`config.mk`:
```
export PLATFORM = asap7
export DESIGN_NAME = branch_unit_flat
export DESIGN_NICKNAME = d
export VERILOG_FILES = /design/src/rtl/branch_unit_if.sv /design/src/rtl/branch_unit.sv /design/src/flat_wrapper.sv
export SDC_FILE = /design/constraint.sdc
export NUM_CORES = 1
export LEC_CHECK = 0
export ABC_AREA = 0
export CAP_MARGIN = 20
export CORE_MARGIN = 2.5
export CORE_UTILIZATION = 60
export CORNER = WC
export CTS_BUF_LIST = BUFx2_ASAP7_75t_R BUFx4_ASAP7_75t_R BUFx8_ASAP7_75t_R
export CTS_CLUSTER_SIZE = 24
export DETAILED_ROUTE_END_ITERATION = 8
export DONT_BUFFER_PORTS = 1
export PLACE_DENSITY = 0.85
export SYNTH_ARGS = -nofsm -noshare
export SYNTH_HDL_FRONTEND = slang
export SYNTH_SLANG_ARGS = --single-unit
```
`constraint.sdc`:
```
# times in ps, capacitances in fF
create_clock -name clk -period 1790 [get_ports clk]
set_input_delay 358 -clock clk [delete_from_list [all_inputs] [get_ports clk]]
set_output_delay 358 -clock clk [all_outputs]
set_load 5 [all_outputs]
```
`src/rtl/branch_unit_if.sv`:
```
// Bundle of fetch-side prediction and EX-side resolve signals shared between
// the pipeline (master) and the branch unit (slave).
// Optional macro: BRANCH_STATS_EN adds the br_count/miss_count statistics.
interface branch_unit_if #(
  parameter int XLEN  = 32,
  parameter int CNT_W = 32
);

  // Fetch-side prediction lookup
  logic [XLEN-1:0]  fetch_pc;
  logic             pred_taken;

  // EX-side resolve inputs
  logic             ex_valid;
  logic             ex_branch;
  logic [2:0]       ex_funct3;
  logic             ex_eq;
  logic             ex_ge;
  logic             ex_less;
  logic             ex_ge_u;
  logic             ex_less_u;
  logic [XLEN-1:0]  ex_pc;
  logic             ex_pred_taken;
  logic             flush;

  // Resolve results
  logic             taken;
  logic             mispredict;
  logic             mispredict_taken;

`ifdef BRANCH_STATS_EN
  logic [CNT_W-1:0] br_count;
  logic [CNT_W-1:0] miss_count;

  modport master (
    output fetch_pc, ex_valid, ex_branch, ex_funct3,
           ex_eq, ex_ge, ex_less, ex_ge_u, ex_less_u,
           ex_pc, ex_pred_taken, flush,
    input  pred_taken, taken, mispredict, mispredict_taken,
           br_count, miss_count
  );

  modport slave (
    input  fetch_pc, ex_valid, ex_branch, ex_funct3,
           ex_eq, ex_ge, ex_less, ex_ge_u, ex_less_u,
           ex_pc, ex_pred_taken, flush,
    output pred_taken, taken, mispredict, mispredict_taken,
           br_count, miss_count
  );
`else
  // Keeps the counter width parameter referenced when statistics are absent
  logic [CNT_W-1:0] unused_cnt_width;
  assign unused_cnt_width = '0;

  modport master (
    output fetch_pc, ex_valid, ex_branch, ex_funct3,
           ex_eq, ex_ge, ex_less, ex_ge_u, ex_less_u,
           ex_pc, ex_pred_taken, flush,
    input  pred_taken, taken, mispredict, mispredict_taken
  );

  modport slave (
    input  fetch_pc, ex_valid, ex_branch, ex_funct3,
           ex_eq, ex_ge, ex_less, ex_ge_u, ex_less_u,
           ex_pc, ex_pred_taken, flush,
    output pred_taken, taken, mispredict, mispredict_taken
  );
`endif

endinterface

```
`src/rtl/branch_unit.sv`:
```
// Branch resolution and 2-bit saturating-counter prediction unit.
// Resolves conditional branches in EX, trains a direct-mapped counter table
// read by fetch, and raises a registered mispredict pulse for redirect logic.
// Optional macro: BRANCH_STATS_EN adds resolved/mispredicted branch counters.
// IDX_BITS is intended to lie in 1..12 and XLEN must exceed IDX_BITS+2.
module branch_unit #(
  parameter int XLEN     = 32,
  parameter int IDX_BITS = 6,
  parameter int CNT_W    = 32
) (
  input  logic         clk,
  input  logic         rst,
  branch_unit_if.slave bus
);

  localparam int ENTRIES = 1 << IDX_BITS;

  // Counter encoding: 00 strong-NT, 01 weak-NT, 10 weak-T, 11 strong-T
  localparam logic [1:0] CNT_SNT = 2'b00;
  localparam logic [1:0] CNT_WNT = 2'b01;
  localparam logic [1:0] CNT_ST  = 2'b11;

  logic [1:0]          table_q [ENTRIES];
  logic [IDX_BITS-1:0] fetch_idx;
  logic [IDX_BITS-1:0] ex_idx;
  logic                cond_met;
  logic                legal;
  logic                taken;
  logic                res;
  logic                miss;
  logic [1:0]          ex_cnt;
  logic [1:0]          ex_cnt_next;
  logic                mispredict_q;
  logic                mispredict_taken_q;

  // Word-aligned PCs: the low two bits never select an entry
  assign fetch_idx = bus.fetch_pc[IDX_BITS+1:2];
  assign ex_idx    = bus.ex_pc[IDX_BITS+1:2];

  // PC bits outside the index field do not participate in prediction
  logic unused_pc_bits;
  assign unused_pc_bits = ^{bus.fetch_pc[XLEN-1:IDX_BITS+2], bus.fetch_pc[1:0],
                            bus.ex_pc[XLEN-1:IDX_BITS+2], bus.ex_pc[1:0]};

  // Decode funct3 into the comparator condition and its legality
  always_comb begin
    cond_met = 1'b0;
    legal    = 1'b1;
    case (bus.ex_funct3)
      3'b000:  cond_met = bus.ex_eq;
      3'b001:  cond_met = ~bus.ex_eq;
      3'b100:  cond_met = bus.ex_less;
      3'b101:  cond_met = bus.ex_ge;
      3'b110:  cond_met = bus.ex_less_u;
      3'b111:  cond_met = bus.ex_ge_u;
      default: legal    = 1'b0;
    endcase
  end

  // Outcome is only meaningful for a valid branch; squashed ones still report it
  assign taken = bus.ex_valid & bus.ex_branch & cond_met;
  assign res   = bus.ex_valid & bus.ex_branch & ~bus.flush & legal;
  assign miss  = res & (taken != bus.ex_pred_taken);

  // Prediction is the pre-update table contents; no write-to-read bypass
  assign bus.pred_taken = table_q[fetch_idx][1];
  assign bus.taken      = taken;

  // Saturating increment on taken, decrement on not-taken
  always_comb begin
    ex_cnt      = table_q[ex_idx];
    ex_cnt_next = ex_cnt;
    if (taken) begin
      if (ex_cnt != CNT_ST) begin
        ex_cnt_next = ex_cnt + 2'b01;
      end
    end else begin
      if (ex_cnt != CNT_SNT) begin
        ex_cnt_next = ex_cnt - 2'b01;
      end
    end
  end

  // Counter table: reset clears all training to weak-NT, then trains on resolves
  always_ff @(posedge clk) begin
    if (rst) begin
      for (int i = 0; i < ENTRIES; i++) begin
        table_q[i] <= CNT_WNT;
      end
    end else if (res) begin
      table_q[ex_idx] <= ex_cnt_next;
    end
  end

  // One-cycle mispredict pulse with the actual direction for the redirect
  always_ff @(posedge clk) begin
    if (rst) begin
      mispredict_q       <= 1'b0;
      mispredict_taken_q <= 1'b0;
    end else begin
      mispredict_q       <= miss;
      mispredict_taken_q <= miss & taken;
    end
  end

  assign bus.mispredict       = mispredict_q;
  assign bus.mispredict_taken = mispredict_taken_q;

`ifdef BRANCH_STATS_EN
  logic [CNT_W-1:0] br_count_q;
  logic [CNT_W-1:0] miss_count_q;

  // Statistics: misses are counted from the registered pulse, so they lag by one
  always_ff @(posedge clk) begin
    if (rst) begin
      br_count_q   <= '0;
      miss_count_q <= '0;
    end else begin
      if (res) begin
        br_count_q <= br_count_q + 1'b1;
      end
      if (mispredict_q) begin
        miss_count_q <= miss_count_q + 1'b1;
      end
    end
  end

  assign bus.br_count   = br_count_q;
  assign bus.miss_count = miss_count_q;
`else
  // Keeps the counter width parameter referenced when statistics are absent
  logic [CNT_W-1:0] unused_cnt_width;
  assign unused_cnt_width = '0;
`endif

endmodule

```
`src/flat_wrapper.sv`:
```
// flat-port wrapper written by rule: the top's interface ports become plain ports
module branch_unit_flat 
#(
  parameter int XLEN     = 32,
  parameter int IDX_BITS = 6,
  parameter int CNT_W    = 32
)
  (clk, rst, bus_fetch_pc, bus_ex_valid, bus_ex_branch, bus_ex_funct3, bus_ex_eq, bus_ex_ge, bus_ex_less, bus_ex_ge_u, bus_ex_less_u, bus_ex_pc, bus_ex_pred_taken, bus_flush, bus_pred_taken, bus_taken, bus_mispredict, bus_mispredict_taken);
  branch_unit_if #(.XLEN(XLEN), .CNT_W(CNT_W)) bus_i ();
  input  logic clk;
  input  logic rst;
  input wire logic [$bits(bus_i.fetch_pc)-1:0] bus_fetch_pc;
  input wire logic [$bits(bus_i.ex_valid)-1:0] bus_ex_valid;
  input wire logic [$bits(bus_i.ex_branch)-1:0] bus_ex_branch;
  input wire logic [$bits(bus_i.ex_funct3)-1:0] bus_ex_funct3;
  input wire logic [$bits(bus_i.ex_eq)-1:0] bus_ex_eq;
  input wire logic [$bits(bus_i.ex_ge)-1:0] bus_ex_ge;
  input wire logic [$bits(bus_i.ex_less)-1:0] bus_ex_less;
  input wire logic [$bits(bus_i.ex_ge_u)-1:0] bus_ex_ge_u;
  input wire logic [$bits(bus_i.ex_less_u)-1:0] bus_ex_less_u;
  input wire logic [$bits(bus_i.ex_pc)-1:0] bus_ex_pc;
  input wire logic [$bits(bus_i.ex_pred_taken)-1:0] bus_ex_pred_taken;
  input wire logic [$bits(bus_i.flush)-1:0] bus_flush;
  output wire logic [$bits(bus_i.pred_taken)-1:0] bus_pred_taken;
  output wire logic [$bits(bus_i.taken)-1:0] bus_taken;
  output wire logic [$bits(bus_i.mispredict)-1:0] bus_mispredict;
  output wire logic [$bits(bus_i.mispredict_taken)-1:0] bus_mispredict_taken;
  assign bus_i.fetch_pc = bus_fetch_pc;
  assign bus_i.ex_valid = bus_ex_valid;
  assign bus_i.ex_branch = bus_ex_branch;
  assign bus_i.ex_funct3 = bus_ex_funct3;
  assign bus_i.ex_eq = bus_ex_eq;
  assign bus_i.ex_ge = bus_ex_ge;
  assign bus_i.ex_less = bus_ex_less;
  assign bus_i.ex_ge_u = bus_ex_ge_u;
  assign bus_i.ex_less_u = bus_ex_less_u;
  assign bus_i.ex_pc = bus_ex_pc;
  assign bus_i.ex_pred_taken = bus_ex_pred_taken;
  assign bus_i.flush = bus_flush;
  assign bus_pred_taken = bus_i.pred_taken;
  assign bus_taken = bus_i.taken;
  assign bus_mispredict = bus_i.mispredict;
  assign bus_mispredict_taken = bus_i.mispredict_taken;
  branch_unit #(.XLEN(XLEN), .IDX_BITS(IDX_BITS), .CNT_W(CNT_W)) u_core (.clk(clk), .rst(rst), .bus(bus_i));
endmodule
```
==> results of run 1 <==
[worst reg2reg max path: stages (launching register included)]
cell and delay [ps]:
DFFHQNx1 99, OR3x1 52, OA211x2 53, OA211x2 60, OAI22x1 30, OR4x1 47
MAJx2 112, BUFx2 141, OA21x2 88
[through the flow]
stage | hold slack (ps) | cells | util, % | power [mW] | cell area [µm²]
global route | 103 | 1034 | 62.2 | 0.141 | 115
CTS | 101 | 1034 | 62.2 | 0.139 | 115
global placement | 99.5 | 1002 | 59.7 | 0.0823 | 110
floorplan | 97.5 | 962 | - | 0.0848 | 113
detailed placement | 101 | 1002 | 59.7 | 0.0824 | 110
finish | 100 | 1034 | 62.2 | 0.139 | 115
[per-layer routing]
metal / GRT usage (%) / part of all wire (%) / vias up
M7: 0 / 0 / -
M6: 0 / 0.16 / 0
M5: 2.28 / 2.8 / 6
M4: 3.41 / 15 / 63
M3: 17.0 / 48 / 668
M2: 19.8 / 35 / 4575
M1: - / - / 3197
[layout by cell type (no fill, tap or decap), types with 5 or more instances in the layout]
cell      netlist  layout
OA211x2        40      40
AO21x1         22      21
OAI21x1        66      66
OR3x1         152     152
AND2x2         18      18
OA21x2        131     131
AOI22x1        10      10
AND3x1         12      12
BUFx2          44       6
NAND2x1        55      55
NOR2x1         10      10
AO32x1          7       7
AOI221x1        5       5
BUFx8           0      18
INVx2           2       5
DFFHQNx1      130     130
OA22x2          8       8
OAI22x1        15      15
INVx1         178     178
[worst max path at each step]
stage | from | endpoint | depth (start not counted)
2_1_floorplan | bus_fetch_pc[3] | bus_pred_taken | 8
3_3_place_gp | bus_fetch_pc[2] | bus_pred_taken | 7
3_5_place_dp | bus_fetch_pc[2] | bus_pred_taken | 7
4_1_cts | bus_fetch_pc[2] | bus_pred_taken | 7
5_1_grt | bus_fetch_pc[2] | bus_pred_taken | 7
6_report | bus_fetch_pc[2] | bus_pred_taken | 7
[power groups by stage]
stage	clock (mW)	combinational (mW)	sequential [mW]
4_1_cts	0.0586	0.0117	0.0683
3_5_place_dp	0	0.0117	0.0707
5_1_grt	0.0610	0.0122	0.0683
3_3_place_gp	0	0.0117	0.0707
2_1_floorplan	0	0.0142	0.0707
6_report	0.0588	0.0119	0.0683
[cells by family (layout without fill, tap and decap cells)]
logic type / after synthesis / count (layout) / synth area share (%)
XOR/XNOR: 2 / 2 / 0.284
flip-flops: 130 / 130 / 33.6
buffers and inverters: 244 / 216 / 12.3
AO/OA/AOI/OAI: 321 / 321 / 32.8
adder cells (fa/ha/maj): 2 / 2 / 0.233
AND/OR/NAND/NOR: 263 / 263 / 20.8
[state kept, by name, indices dropped and copies added, names as in the netlist]
name	cells
u_core.bus.mispredict	1
u_core.table_q	128
u_core.bus.mispredict_taken	1
[final cells by class]
class / count / area share [%]
clock buffers: 21 / 2.96
multi-input cells: 588 / 53.3
clock inverters: 11 / 1.02
inverters: 180 / 6.89
well taps: 100 / 2.54
flip-flops and latches: 130 / 33.1
repair buffers: 4 / 0.254
==> results.json, run 1 <==
{
  "crit_top_cell": "OA211x2",
  "drt-wirelength-per-cell_um": 2.47,
  "drt_first_iter_violations": 240,
  "min_period_ps": 1136,
  "critPathRequiredTime_ps": 1432,
  "cpMaxStageDelayCell": "OA211x2",
  "wirelength_um": 2560,
  "yosysMostFrequentCell": "INVx1",
  "core_area_um2": 184,
  "power_switching_mw": 0.0346,
  "clkTransAtPathRegs_ps": 26,
  "cts_resized": 0,
  "design.die.area_um2": 350,
  "dp_hpwl_um": 1650,
  "grt_pass1_wl_um": 3890,
  "p_leak_nw": 1600,
  "period_share_pct": 63.4,
  "ir_worst_vdd_mv": 0.613,
  "min_from": "u_core.table_q[4][1]",
  "reg2reg_from": "u_core.table_q[19][1]",
  "syn_nets": 1040,
  "setup_tns_ps": 0,
  "worstHoldPathCells": 2,
  "slew_violations": 0,
  "synthCells": 962,
  "pwr-share-clk_pct": 42.3,
  "p_int_mw": 0.103,
  "crit_arrival_ps": 778,
  "layout_setup_ws_ps": 654,
  "root_buffer": "BUFx4",
  "dr_total_vias": 8509,
  "htreeDepth": 4,
  "numCtsBuffers": 17,
  "multi_input_area_um2": 61.1,
  "grt_max_degree": 130,
  "p_seq_share_pct": 49.1,
  "grtUsageTotal_pct": 8.75,
  "clock_path_buffers": 2,
  "register_area_um2": 37.9,
  "p_per_area_nw_per_um2": 1210,
  "clock-skew-final_ps": 9.07,
  "synth-seq-cells": 130,
  "worst_pin_slew_ps": 234,
  "path_delay_family": "compound AO/OA/AOI/OAI gates",
  "p_comb_share_pct": 8.6,
  "initial_core_util_pct": 61.2,
  "path_cells": "INVx1, OA211x2, OR3x1, OA211x2, OR3x1, OA211x2, AO21x1",
  "synth.area.top_cells": "DFFHQNx1 (34%), OA21x2 (12%), OR3x1 (12%)",
  "wl_m4_um": 380,
  "portBuffers": 0,
  "switching_share_pct": 24.9,
  "synth_seq_area_share_pct": 33.6,
  "crit_buf_inv": 1,
  "post_cts.repair.setup_buffers": 0,
  "path_max_fanout": 17,
  "num_rows": 50,
  "finalSetupViolations": 0,
  "m2Wirelength_um": 885,
  "grt_setup_unrepaired": "no",
  "yosys.area.top_type": "DFFHQNx1",
  "cts_tree": "done",
  "ios": 82,
  "nNetsFinal": 999,
  "drc": 0,
  "die_x_um": 18.7,
  "worstSetupStartpointType": "input port",
  "hold_viol": 0,
  "holdPathEnd": "u_core.table_q[4][1]",
  "syn_area_um2": 113,
  "cp_slowest_stage_delay_ps": 95,
  "area_growth_pct": 1.65,
  "via_per_inst": 8.23,
  "status": "finished, final reports clean",
  "die_h_um": 18.7,
  "r2r_slack_ps": 1086,
  "ys.warnings.count": 1,
  "path_class": "input port to output port",
  "cap_violations": 0,
  "fmax_mhz": 881,
  "synth_top_area_share_pct": 33.6,
  "route.m3.wl_um": 1220,
  "grt_overflow_total": 0,
  "hold_class": "flop to flop",
  "holdBufCountCts": 0,
  "ys_types": 36,
  "r2r-end": "u_core.table_q[15][1]",
  "endpoint_kind": "output port",
  "pre_cts_slack_ps": 666,
  "antenna-diode-count": 0,
  "drive_gt1_share_pct": 27.3,
  "synth-main-ff-cell": "DFFHQNx1",
  "insertion_delay_ps": 119,
  "grt_pass1_vias": 7424,
  "rr_worst_depth": 8,
  "cts_sinks": 130,
  "dr.pass1.iters": 4,
  "fillCellCount": 954,
  "gp_congestion": 0.604,
  "relSlewSlack_pct": 27.0,
  "synth.avg_cell_area_um2": 0.117,
  "netlist_top_cells_count": "INVx1 (178), OR3x1 (152), OA21x2 (131)",
  "antenna_left": 0,
  "synthArstFlopShare_pct": 0
}
(Power assumes the default switching activity.)
==> inputs of run 2 (changes only) <==
--- a/config.mk
+++ b/config.mk
@@ -8,13 +8,13 @@
 export ABC_AREA = 0
 export CAP_MARGIN = 20
 export CORE_MARGIN = 2.5
-export CORE_UTILIZATION = 60
+export CORE_UTILIZATION = 59
 export CORNER = WC
 export CTS_BUF_LIST = BUFx2_ASAP7_75t_R BUFx4_ASAP7_75t_R BUFx8_ASAP7_75t_R
 export CTS_CLUSTER_SIZE = 24
 export DETAILED_ROUTE_END_ITERATION = 8
 export DONT_BUFFER_PORTS = 1
-export PLACE_DENSITY = 0.85
+export PLACE_DENSITY = 0.87
 export SYNTH_ARGS = -nofsm -noshare
 export SYNTH_HDL_FRONTEND = slang
 export SYNTH_SLANG_ARGS = --single-unit
==> constraint.sdc (replaced) <==
# times in ps, capacitances in fF
create_clock -name clk -period 930 [get_ports clk]
set_input_delay 186 -clock clk [delete_from_list [all_inputs] [get_ports clk]]
set_output_delay 186 -clock clk [all_outputs]
set_load 5 [all_outputs]
==> results.json, run 2 (same netlist as run 1, synthesis figures left out) <==
{
  "status": "finished, final reports clean",
  "p_per_area_nw_per_um2": 2280,
  "clock-skew-final_ps": 8.30,
  "antenna-diode-count": 0,
  "dp_hpwl_um": 1720,
  "slew_violations": 0,
  "cpMaxStageDelayCell": "OA211x2",
  "portBuffers": 0,
  "p_leak_nw": 1620,
  "grt_pass1_wl_um": 3980,
  "grt_setup_unrepaired": "no",
  "hold_class": "input port to flop",
  "worst_pin_slew_ps": 207,
  "ir_worst_vdd_mv": 1.15,
  "relSlewSlack_pct": 35.4,
  "register_area_um2": 37.9,
  "cap_violations": 0,
  "gp_congestion": 0.597,
  "grt_pass1_vias": 7617,
  "period_share_pct": 84.6,
  "nNetsFinal": 1004,
  "grt_overflow_total": 0,
  "rr_worst_depth": 9,
  "design.die.area_um2": 354,
  "wirelength_um": 2620,
  "critPathRequiredTime_ps": 744,
  "cp_slowest_stage_delay_ps": 94,
  "endpoint_kind": "output port",
  "multi_input_area_um2": 61.1,
  "grt_max_degree": 130,
  "drive_gt1_share_pct": 27.6,
  "regMostFlops": "u_core.table_q",
  "insertion_delay_ps": 117,
  "htreeDepth": 4,
  "largest_reg_flops": 128,
  "die_x_um": 18.8,
  "path_cells": "INVx1, OA211x2, OR3x1, OA211x2, OR3x1, OA211x2, AO21x1",
  "core_area_um2": 186,
  "dr_total_vias": 8572,
  "finalSetupViolations": 0,
  "numCtsBuffers": 17,
  "path_class": "input port to output port",
  "total_power_mw": 0.262,
  "drt-wirelength-per-cell_um": 2.53,
  "r2r_slack_ps": 332,
  "fmax_mhz": 1270,
  "area_growth_pct": 1.82,
  "holdBufCountCts": 0,
  "clkTransAtPathRegs_ps": 24,
  "dr.pass1.iters": 4,
  "setup_tns_ps": 0,
  "crit_top_cell": "OA211x2",
  "root_buffer": "BUFx4",
  "mostFrequentLayoutCells": "INVx1 (178), OR3x1 (152), OA21x2 (131), DFFHQNx1 (130), OAI21x1 (66)",
  "hold_viol": 0,
  "worstHoldPathCells": 2,
  "worstSetupStartpointType": "input port",
  "via_per_inst": 8.26,
  "die_h_um": 18.8,
  "clock_path_buffers": 2,
  "fillCellCount": 972,
  "cts_resized": 0,
  "num_rows": 50,
  "cts_tree": "done",
  "final_common_cell": "INVx1",
  "min_period_ps": 787,
  "initial_core_util_pct": 60.7,
  "antenna_left": 0,
  "cts_sinks": 130,
  "ios": 82,
  "grtUsageTotal_pct": 8.65,
  "crit_arrival_ps": 601,
  "drt_first_iter_violations": 228,
  "drc": 0,
  "path_max_fanout": 17,
  "post_cts.repair.setup_buffers": 0
}
[run 2: path summary, 6_finish.rpt]
| check | startpoint | endpoint |
|---|---|---|
| min reg2reg | u_core.table_q[59][1] | u_core.table_q[59][1] |
| max | bus_fetch_pc[2] | bus_pred_taken |
| max reg2reg | u_core.table_q[6][1] | u_core.table_q[20][0] |
| min | bus_ex_pred_taken | u_core.bus.mispredict_taken |
[run 2: metal layers]
layer  global-route usage (%)  up-vias  wire, µm
M1                          -     3206         -
M2                       18.7     4553       843
M3                       17.8      755      1290
M4                       3.49       56       425
M5                       1.92        2        58
M6                          0        0         1
M7                          0        -         0
[run 2: metrics by stage]
stage          setup slack [ps]  utilization, %  cells  hold WS (ps)  cell area, µm²
2_1_floorplan               153               -    962          97.5             113
3_3_place_gp                142            59.6   1007          99.4             111
3_5_place_dp                135            59.6   1007           101             111
4_1_cts                     151            61.8   1038          78.1             115
5_1_grt                     141            61.8   1038          74.1             115
6_report                    143            61.8   1038          80.0             115
[run 2: final cells by class]
type,instances,share of cell area [%]
Tap cell,100,2.54
Sequential cell,130,33.0
Clock inverter,9,0.609
Multi-Input combinational cell,588,53.2
Clock buffer,22,3.02
Timing Repair Buffer,9,0.762
Inverter,180,6.88
[run 2: worst max-delay path: cells and delay by family]
family                 cells  cell delay, ps
AND/OR/NAND/NOR            2              88
AO/OA/AOI/OAI              4             260
buffers and inverters      1              61
[run 2: power breakdown]
part | total, mW | internal [mW] | switching (mW)
registers | 0.131 | 0.131 | 0.000190
clock network | 0.109 | 0.0583 | 0.0503
logic | 0.0226 | 0.00859 | 0.0128
